## src/rtl/result_display_if.sv

```systemverilog
// result_display_if
//   Valid/ready handshake that carries the 4-bit sign-magnitude result from the
//   signed add/sub stage into the display block.
//
//   Signals
//     in_valid   upstream -> display   result_in holds a result to be taken
//     in_ready   display  -> upstream  display accepts result_in this cycle
//     result_in  upstream -> display   [3] sign, [2:0] magnitude
//
//   Modports
//     master  the add/sub stage (drives in_valid/result_in)
//     slave   the display block (drives in_ready)
interface result_display_if;
    logic       in_valid;
    logic       in_ready;
    logic [3:0] result_in;

    modport master (
        output in_valid,
        output result_in,
        input  in_ready
    );

    modport slave (
        input  in_valid,
        input  result_in,
        output in_ready
    );
endinterface

```

## src/rtl/result_display.sv

```systemverilog
// result_display
//   Captures the signed add/sub result through a valid/ready handshake and shows
//   it on a 2-digit, time-multiplexed, common-anode 7-segment display:
//   digit 0 is the magnitude (0..7), digit 1 is a minus sign or blank.
//
//   Parameters
//     REFRESH_DIV   clocks each digit stays lit (>= 2); one frame = 2 digit slots
//     BLINK_FRAMES  frames of blinking after each capture (>= 1, blink build only)
//
//   Ports
//     clk   in   system clock, rising edge
//     rst   in   asynchronous, active-high reset
//     up    slave side of result_display_if (in_valid, in_ready, result_in)
//     seg   out  active-low segments {g,f,e,d,c,b,a}
//     an    out  active-low digit enables: an[0] magnitude digit, an[1] sign digit
//
//   Build option
//     FRESH_BLINK_EN  when defined, every newly captured value blinks for
//                     BLINK_FRAMES frames (even frames dark, odd frames lit) and
//                     no new value is accepted until the blink is over. When not
//                     defined, every valid result is taken immediately and the
//                     display is never blanked.
module result_display #(
    parameter int REFRESH_DIV  = 50000,
    parameter int BLINK_FRAMES = 4
) (
    input  logic            clk,
    input  logic            rst,
    result_display_if.slave up,
    output logic [6:0]      seg,
    output logic [1:0]      an
);

    // Parameter sanity: a slot needs at least two clocks and a blink at least
    // one frame, otherwise the counters below degenerate.
    if (REFRESH_DIV < 2) begin : g_bad_refresh_div
        $error("result_display: REFRESH_DIV must be >= 2");
    end
    if (BLINK_FRAMES < 1) begin : g_bad_blink_frames
        $error("result_display: BLINK_FRAMES must be >= 1");
    end

    localparam int               DIV_W    = $clog2(REFRESH_DIV);
    localparam logic [DIV_W-1:0] DIV_LAST = DIV_W'(REFRESH_DIV - 1);

    localparam logic [6:0] SEG_BLANK = 7'h7F;
    localparam logic [6:0] SEG_MINUS = 7'h3F;
    localparam logic [1:0] AN_MAG    = 2'b10;
    localparam logic [1:0] AN_SIGN   = 2'b01;
    localparam logic [1:0] AN_OFF    = 2'b11;

    logic [DIV_W-1:0] div_cnt;
    logic             digit_sel;
    logic [3:0]       result_reg;
    logic             slot_wrap;
    logic             capture;
    logic             dark;
    logic [6:0]       mag_code;
    logic [6:0]       seg_next;
    logic [1:0]       an_next;

    // A transfer happens whenever both sides agree on the same rising edge.
    assign capture   = up.in_valid && up.in_ready;
    assign slot_wrap = (div_cnt == DIV_LAST);

    // Slot timer: div_cnt runs 0..REFRESH_DIV-1, and each wrap hands the
    // display over to the other digit. It is free running and never restarted
    // by a capture, so the refresh rhythm is independent of the data traffic.
    always_ff @(posedge clk or posedge rst) begin
        if (rst) begin
            div_cnt   <= '0;
            digit_sel <= 1'b0;
        end else if (slot_wrap) begin
            div_cnt   <= '0;
            digit_sel <= ~digit_sel;
        end else begin
            div_cnt   <= div_cnt + DIV_W'(1);
        end
    end

    // Result holding register. The value is stored exactly as received; no
    // arithmetic is ever done on it, the sign only decides what digit 1 shows.
    always_ff @(posedge clk or posedge rst) begin
        if (rst) begin
            result_reg <= 4'b0000;
        end else if (capture) begin
            result_reg <= up.result_in;
        end
    end

`ifdef FRESH_BLINK_EN
    typedef enum logic {
        IDLE,
        BLINK
    } state_t;

    localparam int              FC_W    = $clog2(BLINK_FRAMES + 1);
    localparam logic [FC_W-1:0] FC_LAST = FC_W'(BLINK_FRAMES - 1);

    state_t          state;
    state_t          state_next;
    logic [FC_W-1:0] frame_cnt;
    logic            frame_end;

    // A frame is a magnitude slot followed by a sign slot, so a frame closes
    // on the wrap that takes digit_sel from 1 back to 0.
    assign frame_end = slot_wrap && digit_sel;

    // Blink state register.
    always_ff @(posedge clk or posedge rst) begin
        if (rst) begin
            state <= IDLE;
        end else begin
            state <= state_next;
        end
    end

    // Blink sequencing. While idle the block is ready and the first capture
    // starts a blink. During the blink the handshake is closed, so held-off
    // results stay with the upstream stage. The blink ends on the frame end
    // that completes the last blink frame; ready comes back with IDLE.
    always_comb begin
        state_next  = state;
        up.in_ready = 1'b0;
        case (state)
            IDLE: begin
                up.in_ready = 1'b1;
                if (up.in_valid) begin
                    state_next = BLINK;
                end
            end
            BLINK: begin
                if (frame_end && (frame_cnt == FC_LAST)) begin
                    state_next = IDLE;
                end
            end
            default: begin
                state_next = IDLE;
            end
        endcase
    end

    // Frames elapsed since the capture. Restarting at the capture edge means
    // frame 0 is whatever is left of the current frame, so it can be short.
    always_ff @(posedge clk or posedge rst) begin
        if (rst) begin
            frame_cnt <= '0;
        end else if (capture) begin
            frame_cnt <= '0;
        end else if ((state == BLINK) && frame_end) begin
            frame_cnt <= frame_cnt + FC_W'(1);
        end
    end

    // Even blink frames switch both digits off; odd ones show them normally.
    assign dark = (state == BLINK) && !frame_cnt[0];
`else
    // Without blinking the display never stalls the add/sub stage.
    assign up.in_ready = 1'b1;
    assign dark        = 1'b0;
`endif

    // Digit decode. The magnitude pattern table is the standard active-low
    // 7-segment font for 0..7. The sign digit shows a minus only for a real
    // negative number, so negative zero reads as a plain "0".
    always_comb begin
        mag_code = SEG_BLANK;
        case (result_reg[2:0])
            3'd0:    mag_code = 7'h40;
            3'd1:    mag_code = 7'h79;
            3'd2:    mag_code = 7'h24;
            3'd3:    mag_code = 7'h30;
            3'd4:    mag_code = 7'h19;
            3'd5:    mag_code = 7'h12;
            3'd6:    mag_code = 7'h02;
            3'd7:    mag_code = 7'h78;
            default: mag_code = SEG_BLANK;
        endcase

        seg_next = mag_code;
        an_next  = AN_MAG;
        if (digit_sel) begin
            an_next = AN_SIGN;
            if (result_reg[3] && (result_reg[2:0] != 3'd0)) begin
                seg_next = SEG_MINUS;
            end else begin
                seg_next = SEG_BLANK;
            end
        end

        if (dark) begin
            an_next = AN_OFF;
        end
    end

    // Output registers. They sample the slot and value as they stand after the
    // previous edge, so a capture coinciding with a slot change shows the new
    // value in the new slot one edge later, and the pins never glitch.
    always_ff @(posedge clk or posedge rst) begin
        if (rst) begin
            seg <= SEG_BLANK;
            an  <= AN_OFF;
        end else begin
            seg <= seg_next;
            an  <= an_next;
        end
    end

endmodule

```

## src/flat_wrapper.sv

```systemverilog
// flat-port wrapper written by rule: the top's interface ports become plain ports
module result_display_flat 
#(
    parameter int REFRESH_DIV  = 50000,
    parameter int BLINK_FRAMES = 4
)
  (clk, rst, seg, an, up_in_valid, up_result_in, up_in_ready);
  result_display_if up_i ();
  input  logic clk;
  input  logic rst;
  output logic [6:0] seg;
  output logic [1:0] an;
  input wire logic [$bits(up_i.in_valid)-1:0] up_in_valid;
  input wire logic [$bits(up_i.result_in)-1:0] up_result_in;
  output wire logic [$bits(up_i.in_ready)-1:0] up_in_ready;
  assign up_i.in_valid = up_in_valid;
  assign up_i.result_in = up_result_in;
  assign up_in_ready = up_i.in_ready;
  result_display #(.REFRESH_DIV(REFRESH_DIV), .BLINK_FRAMES(BLINK_FRAMES)) u_core (.clk(clk), .rst(rst), .up(up_i), .seg(seg), .an(an));
endmodule
```

## config.mk

```make
export PLATFORM = ihp-sg13g2
export DESIGN_NAME = result_display_flat
export DESIGN_NICKNAME = d
export VERILOG_FILES = /design/src/rtl/result_display_if.sv /design/src/rtl/result_display.sv /design/src/flat_wrapper.sv
export SDC_FILE = /design/constraint.sdc
export NUM_CORES = 1
export LEC_CHECK = 0
export ABC_CLOCK_PERIOD_IN_PS = 1200
export BUFFER_PORTS_ARGS = -buffer_cell sg13g2_buf_2
export CAP_MARGIN = 20
export CORE_MARGIN = 20
export CORE_UTILIZATION = 40
export DETAILED_ROUTE_END_ITERATION = 6
export GPL_ROUTABILITY_DRIVEN = 0
export GPL_TIMING_DRIVEN = 0
export PLACE_DENSITY = 0.69
export SLEW_MARGIN = 20
export SYNTH_ARGS = -nofsm -noshare
export SYNTH_HDL_FRONTEND = slang
export SYNTH_SLANG_ARGS = --single-unit
```

## constraint.sdc

```tcl
create_clock -name clk -period 1.2 [get_ports clk]
set_clock_uncertainty 0.05 [all_clocks]
set_input_delay 0.06 -clock clk [delete_from_list [all_inputs] [get_ports clk]]
set_output_delay 0.06 -clock clk [all_outputs]
set_load 0.02 [all_outputs]
```

==> results of run 1 <==
## layer usage
layer   up-vias  part of all wire  GRT usage
Metal4        0            0.0026          0
Metal5        -                 0          0
Metal2      379              0.58      0.102
Metal3        2              0.42     0.0595
Metal1      513                 -          -
## power groups by stage
stage | registers [µW] | clock network, µW | logic (µW)
after floorplan | 1390 | 0 | 72.2
after global placement | 1390 | 0 | 111
after detailed placement | 1390 | 0 | 119
after CTS | 1380 | 518 | 137
after global routing | 1380 | 563 | 149
final | 1380 | 500 | 134
## logic make-up after synthesis
group | Yosys count | share of synthesized area
muxes | 1 | 0.00769
and+or+nand+nor | 43 | 0.171
DFF | 30 | 0.623
other | 1 | 0.00307
AOI/OAI and AO/OA | 9 | 0.0369
xor gates and xnor gates | 18 | 0.111
buffers and inverters | 20 | 0.0477
## worst reg2reg max path, stage by stage (launching register included)
cell	delay, ns
dfrbpq_1	0.21
nand4_1	0.19
buf_2	0.16
nor4_2	0.12
buf_2	0.16
xnor2_1	0.10
## layout make-up
cell class	count	area, µm²
clock inverter	2	10.9
timing repair buffer	34	357
sequential	30	1470
clock buffer	9	131
fill	306	2600
inverter	18	98.0
buffer	2	14.5
tie	1	7.26
multi-input combinational	71	786
## worst min path at each step
stage | from | endpoint | slack [ns] | cells past startpoint
floorplan | up_in_valid | u_core.result_reg[0] | 0.08 | 1
global placement | up_result_in[0] | u_core.result_reg[0] | 0.18 | 3
detailed placement | up_result_in[1] | u_core.result_reg[1] | 0.18 | 3
CTS | u_core.div_cnt[3] | u_core.div_cnt[3] | 0.25 | 1
global route | u_core.div_cnt[0] | u_core.div_cnt[0] | 0.25 | 1
finish | u_core.div_cnt[0] | u_core.div_cnt[0] | 0.23 | 1
## through the flow
| step | worst slack, ns | total power, µW | cells | TNS [ns] |
|---|---|---|---|---|
| 2_1_floorplan | 0.122 | 1460 | 122 | 0 |
| 3_3_place_gp | -0.109 | 1500 | 137 | -0.362 |
| 3_5_place_dp | -0.129 | 1510 | 142 | -0.660 |
| 4_1_cts | 0.00148 | 2030 | 165 | 0 |
| 5_1_grt | -0.00000266 | 2100 | 167 | -0.00000266 |
| 6_report | 0.0971 | 2020 | 167 | 0 |
## layout by cell type, fill, tap and decap left out, types with 5 or more instances in the layout
master,count
buf_1,10
inv_1,20
nor2_1,10
dlygate4sd3_1,8
nand3_1,7
o21ai_1,5
buf_4,10
xnor2_1,14
dfrbpq_1,28
nand2_1,7
buf_2,17
## what timing repair did
item                                   in CTS  in global routing
setup endpoints to repair                  10                 11
gates resized for setup                     0                  4
endpoints found under the hold margin       4                  0
pin swaps                                   2                  2
hold buffers                                8                  0
setup buffers                               4                  2
==> reports/results.txt, run 1 <==
Final Util -> 0.525
worst skew pair latency -> 0.21 ns
Rel. slew slack -> 0.890
H-tree levels -> 3
Die Area -> 13600 µm²
Vert. Die Dim -> 117 µm
Gate power share -> 0.066
FF+latch count, synth -> 30
core area -> 5480 µm²
clock power share -> 0.248
Synth Flop Type -> dfrbpq_1
DRC Markers -> 0
Die W -> 117 µm
Post-synth top cells -> 30 x dfrbpq_1, 18 x inv_1, 14 x xnor2_1, 11 x nor2_1
hpwl dp -> 2.43 mm
Hold Crit Class -> reg2reg
pin slew with the least headroom to its limit -> 0.276 ns
Worst EP arrival -> 1.14 ns
CP Cell Sequence -> nand4_1 > buf_2 > nor4_2 > buf_2 > xnor2_1
Placed Area -> 2530 µm²
top-count cell post-synth -> dfrbpq_1
status -> complete, no violations
FP Rows -> 19
delay-heaviest family, CP -> buffers and inverters
final slew viol count -> 0
CP max stage cell -> dfrbpq_1
TritonCTS buffer count -> 9
highest clock rate -> 0.907 GHz
crit end category -> flop
most frequent cell on the critical path -> buf_2
FF-to-FF End -> u_core.digit_sel
syn avg cell area -> 19.3 µm²
period utilisation layout -> 0.919
Final Cell Area -> 2880 µm²
clock root cell -> buf_4
PD cells -> 701 nW/µm²
Peak supply drop -> 2820 µV
Cell Area, Synth -> 2360 µm²
R2R Path Start -> u_core.div_cnt[2]
max-fanout violation count -> 0
Reg clk slew, reported paths -> 0.04 ns
post-synthesis sequential area ratio -> 0.623
endpoints failing hold -> 0
vias -> 894
crit-path max cell delay -> 0.21 ns
Port Buffers -> 15
deepest clock path buffer count -> 2
Buf/Inv on CP -> 2
Setup crit start kind -> flop
sw frac -> 0.150
DRT iter0 DRCs -> 41
syn nets -> 129
Cell variety after synth -> 25
Req. time, crit path -> 1.24 ns
crit path capture -> u_core.digit_sel
leading area contributor after synthesis -> dfrbpq_1
WS Path Type -> reg2reg
Area contributors post-synth -> dfrbpq_1 62%, xnor2_1 8.6%, inv_1 4.2%
fin nets -> 174
initial antenna violation count -> 0
Metal4 wire length -> 9 µm
GRT Total Usage -> 0.0391
Metal2 wire length -> 1.99 mm
internal power -> 1710 µW
TritonCTS clock tree -> built
first-pass GRT wire length -> 5.72 mm
Taps Inserted -> 0
maxcap violations -> 0
Pleak -> 0.179 µW
part of the power in registers -> 0.685
Synth Warn # -> 1
per-cell routed wire length -> 20.7 µm
WP depth -> 5
Tmin final -> 1.10 ns
vias in the first global route -> 945
Detailed Routing Iterations Pass 1 -> 3
# IOs -> 17
CP startpoint -> u_core.div_cnt[2]
Fin Hold WS -> 0.233 ns
FF-to-FF setup slack -> 0.1 ns
Metal3 Wirelength -> 1.46 mm
Largest register FFs -> 16
worst-case reg-to-reg path depth -> 5
critical-path maximum fanout -> 6
final setup vio count -> 0
Layout area overhead -> 21.9%
ratio of cells with drive above 1 in the final layout -> 0.192
Routed Antenna Nets -> 0
Post-Syn Instances -> 122
Total Wirelength -> 3.46 mm
largest net degree at the start of global routing -> 9
global route overflow -> 0
sw power -> 303 µW
drt via density -> 5.35
Diodes inserted -> 0
Starting Density -> 0.431
# clock sinks -> 30
top-area cell type share of the netlist area -> 0.623
Note: power is estimated with default switching activity, not from simulation.
==> run 2, diff against run 1 <==
- MAX_ROUTING_LAYER: default -> Metal4
- RECOVER_POWER: default -> 50
==> run 2 against run 1 <==
Compared with the run above:
- fmax down 0.63%
- utilization unchanged
- wire length up 0.17%
- setup slack worse by 0.0070 ns
- global-route usage up 1.6 points
- sequential share of layout area unchanged
- design area unchanged
- critical endpoint unchanged
- highest routed layer unchanged
==> reports/results.txt, run 2 (same netlist as run 1, synthesis figures left out) <==
status -> complete, no violations
most frequent cell on the critical path -> buf_2
largest net degree at the start of global routing -> 9
vias -> 887
most frequent cells in the layout -> 28 x dfrbpq_1, 20 x inv_1, 17 x buf_2, 14 x xnor2_1
hpwl dp -> 2.43 mm
Taps Inserted -> 0
Port Buffers -> 15
crit end category -> flop
worst skew pair latency -> 0.21 ns
Die Area -> 13600 µm²
DRC Markers -> 0
Fin Hold WS -> 0.230 ns
Buf/Inv on CP -> 2
Routed Antenna Nets -> 0
Reg clk slew, reported paths -> 0.04 ns
GRT Total Usage -> 0.0546
Req. time, crit path -> 1.24 ns
FP Rows -> 19
Largest register FFs -> 16
clock root cell -> buf_4
maxcap violations -> 0
endpoints failing hold -> 0
global route overflow -> 0
Peak supply drop -> 2820 µV
Hold Crit Class -> reg2reg
first-pass GRT wire length -> 5.74 mm
max-fanout violation count -> 0
final slew viol count -> 0
PD cells -> 701 nW/µm²
crit-path max cell delay -> 0.21 ns
Metal2 wire length -> 2.00 mm
pin slew with the least headroom to its limit -> 0.281 ns
drt via density -> 5.31
H-tree levels -> 3
RSZ-0062 raised after global routing -> no
highest clock rate -> 0.901 GHz
Layout area overhead -> 21.9%
WS Path Type -> reg2reg
Setup crit start kind -> flop
Diodes inserted -> 0
Final Util -> 0.525
Total Wirelength -> 3.47 mm
DRT iter0 DRCs -> 41
period utilisation layout -> 0.925
Die W -> 117 µm
Tmin final -> 1.11 ns
Metal3 Wirelength -> 1.46 mm
vias in the first global route -> 952
Rel. slew slack -> 0.888
final setup vio count -> 0
CP max stage cell -> dfrbpq_1
initial antenna violation count -> 0
core area -> 5480 µm²
Worst EP arrival -> 1.15 ns
# clock sinks -> 30
deepest clock path buffer count -> 2
critical-path maximum fanout -> 6
fin nets -> 174
Metal4 wire length -> 12 µm
CP Cell Sequence -> nand4_1 > buf_2 > nor4_2 > buf_2 > xnor2_1
delay-heaviest family, CP -> buffers and inverters
Starting Density -> 0.431
Pleak -> 0.179 µW
leading cell type in the layout, fill and taps excluded -> dfrbpq_1
TritonCTS clock tree -> built
# IOs -> 17
TritonCTS buffer count -> 9
ratio of cells with drive above 1 in the final layout -> 0.192
per-cell routed wire length -> 20.8 µm
Vert. Die Dim -> 117 µm
Detailed Routing Iterations Pass 1 -> 3
==> run 2: cell counts in the layout (fill, tap and decap cells not counted) <==
Identical to the previous run, type by type.
==> run 2: path summary, 6_finish.rpt <==
| kind | to | slack, ns | startpoint | cells after the start |
|---|---|---|---|---|
| worst max-delay path | u_core.digit_sel | 0.09 | u_core.div_cnt[2] | 5 |
| max in group asynchronous | u_core.seg[2] | 0.70 | rst | 4 |
| worst min-delay path | u_core.div_cnt[0] | 0.23 | u_core.div_cnt[0] | 1 |
| min in group asynchronous | u_core.div_cnt[1] | 0.30 | rst | 4 |
| worst min register to register | u_core.div_cnt[0] | 0.23 | u_core.div_cnt[0] | 1 |
| worst max register to register | u_core.digit_sel | 0.09 | u_core.div_cnt[2] | 5 |
==> run 2: per-stage QoR <==
stage | TNS, ns | cells | area (µm²) | total power [µW] | setup slack [ns]
floorplan | 0 | 122 | 2360 | 1460 | 0.122
global placement | -0.362 | 137 | 2500 | 1500 | -0.109
detailed placement | -0.660 | 142 | 2530 | 1510 | -0.129
CTS | 0 | 165 | 2840 | 2030 | 0.00148
global route | 0 | 167 | 2880 | 2100 | 0.00125
finish | 0 | 167 | 2880 | 2020 | 0.0901
==> run 2: area by class of cell <==
cell class | instances | area, µm²
Inverter | 18 | 98.0
Timing Repair Buffer | 34 | 357
Tie cell | 1 | 7.26
Clock buffer | 9 | 131
Buffer | 2 | 14.5
Fill cell | 306 | 2600
Sequential cell | 30 | 1470
Clock inverter | 2 | 10.9
Multi-Input combinational cell | 71 | 786
==> run 2: what timing repair did <==
action	CTS	global route
hold buffers	8	0
setup endpoints to repair	10	11
setup buffers	4	2
hold endpoints to repair	4	0
pin swaps	2	2
gates resized for setup	0	4
cloned	0	0
==> run 2: report_power, final <==
group / total [µW] / internal, µW / switching, µW
sequential: 1380 / 1370 / 11.3
clock: 501 / 278 / 223
combinational: 134 / 64.5 / 69.7
total: 2020 / 1710 / 304
==> run 2: routing by layer <==
layer	global-route usage	vias to the layer above	share of wire
Metal4	0	0	0.0035
Metal3	0.0595	4	0.42
Metal5	-	-	0
Metal1	-	512	-
Metal2	0.103	371	0.58
==> run 3, diff against run 2 <==
- CELL_PAD_IN_SITES_DETAIL_PLACEMENT: default -> 1
- CELL_PAD_IN_SITES_GLOBAL_PLACEMENT: default -> 1
- CORE_ASPECT_RATIO: default -> 1.2
- CTS_CLUSTER_DIAMETER: default -> 30
- PLACE_DENSITY: 0.69 -> 0.8
==> run 3 against run 2 <==
Compared with the run above:
- non-clock buffer count decreased by 3
- sequential share of layout area increased by 1.2 points
- global-route usage increased by 0.74 points
- fmax decreased by 1.7%
- first-iteration DRC count increased by 7.3%
- critical path type unchanged
- largest cell class unchanged
- largest power group unchanged
- highest routed layer unchanged
==> reports/results.txt, run 3 (same netlist as run 1, synthesis figures left out) <==
GRT Total Usage -> 0.0620
FF-to-FF setup slack -> 0.07 ns
worst skew pair latency -> 0.21 ns
final setup vio count -> 0
largest net degree at the start of global routing -> 9
crit end category -> flop
critical-path maximum fanout -> 8
RSZ-0062 raised after global routing -> no
Taps Inserted -> 0
Worst EP arrival -> 1.17 ns
Reg clk slew, reported paths -> 0.04 ns
Peak supply drop -> 2990 µV
Tmin final -> 1.13 ns
vias in the first global route -> 993
Die W -> 110 µm
drt via density -> 5.69
Detailed Routing Iterations Pass 1 -> 3
FP Rows -> 21
FF-to-FF End -> u_core.result_reg[0]
WS Path Type -> reg2reg
crit-path max cell delay -> 0.39 ns
leading cell type in the layout, fill and taps excluded -> dfrbpq_1
global route overflow -> 0
TritonCTS clock tree -> built
delay-heaviest family, CP -> buffers and inverters
worst-case reg-to-reg path depth -> 4
initial antenna violation count -> 0
Gate power share -> 0.062
TritonCTS buffer count -> 9
endpoints failing hold -> 0
PD cells -> 718 nW/µm²
highest clock rate -> 0.885 GHz
deepest clock path buffer count -> 2
Vert. Die Dim -> 124 µm
Port Buffers -> 15
Largest register FFs -> 16
DP Cell Count -> 141
setup TNS -> 0 ns
CP max stage cell -> dlygate4sd3_1
vias -> 933
# IOs -> 17
maxcap violations -> 0
H-tree levels -> 3
Hold Crit Class -> in2reg
part of the power in registers -> 0.685
Req. time, crit path -> 1.24 ns
CP Cell Sequence -> buf_1 > inv_1 > o21ai_1 > dlygate4sd3_1
Routed Antenna Nets -> 0
sw frac -> 0.156
Finished Layout Cells -> 164
first-pass GRT wire length -> 6.31 mm
Pleak -> 0.167 µW
WP depth -> 4
WHS Endpoint -> u_core.result_reg[1]
clock power share -> 0.253
min-delay src -> up_in_valid
Layout area overhead -> 18.9%
Setup crit start kind -> flop
register area -> 1470 µm²
Starting Density -> 0.427
final slew viol count -> 0
R2R Path Start -> u_core.result_reg[0]
pin slew with the least headroom to its limit -> 0.264 ns
core area -> 5520 µm²
max-fanout violation count -> 0
hpwl dp -> 2.84 mm
Diodes inserted -> 0
# clock sinks -> 30
hold path depth -> 2
fin nets -> 171
clock root cell -> buf_4
sw power -> 314 µW
multi-input logic area -> 775 µm²
Filler cells -> 371
period utilisation layout -> 0.941
Die Area -> 13700 µm²
DRT iter0 DRCs -> 44
per-cell routed wire length -> 24.1 µm
Buf/Inv on CP -> 3
ratio of cells with drive above 1 in the final layout -> 0.122
Rel. slew slack -> 0.895
Total Wirelength -> 3.96 mm
most frequent cells in the layout -> 30 x dfrbpq_1, 20 x inv_1, 18 x buf_1, 14 x xnor2_1
DRC Markers -> 0
status -> complete, no violations
internal power -> 1700 µW
==> run 3: layout make-up <==
type	instances	area share
inverter	18	0.0349
multi-input combinational	71	0.276
tie	1	0.00259
buffer	2	0.00517
clock buffer	9	0.0465
clock inverter	2	0.00388
timing repair buffer	31	0.107
sequential	30	0.524
==> run 3: power groups by stage <==
stage | Clock, µW | Sequential [µW] | Combinational, µW
global route | 562 | 1380 | 138
floorplan | 0 | 1390 | 72.2
global placement | 0 | 1390 | 110
finish | 510 | 1380 | 125
CTS | 519 | 1380 | 134
detailed placement | 0 | 1390 | 119
==> run 3: per-layer routing <==
layer	wire length (µm)	track usage
Metal4	54	0
Metal5	0	-
Metal3	1470	0.0575
Metal2	2430	0.130
==> run 3: metrics by stage <==
stage	setup slack, ns	power (µW)	hold WS (ns)	instance area [µm²]	util
finish	0.0705	2020	0.00690	2810	0.508
detailed placement	-0.121	1510	0.181	2530	0.457
global placement	-0.0682	1500	0.172	2500	0.452
floorplan	0.122	1460	0.0838	2360	-
global route	0.00869	2080	0.00686	2810	0.508
CTS	0.0335	2030	0.00228	2800	0.507
==> run 3: how the worst max path moves through the flow <==
stage / start / end / slack (ns)
after floorplan: u_core.div_cnt[0] / u_core.digit_sel / 0.12
final: u_core.result_reg[0] / u_core.result_reg[0] / 0.07
after detailed placement: u_core.div_cnt[0] / u_core.digit_sel / -0.12
after CTS: u_core.div_cnt[0] / u_core.div_cnt[15] / 0.03
after global routing: u_core.div_cnt[0] / u_core.div_cnt[14] / 0.009
after global placement: u_core.div_cnt[0] / u_core.digit_sel / -0.07
==> run 3: what timing repair did <==
item	in CTS	in global routing
hold buffers	6	0
endpoints found under the setup margin	10	6
setup buffers	4	2
pin swaps	1	1
hold endpoints to repair	4	0
gates resized for setup	1	0
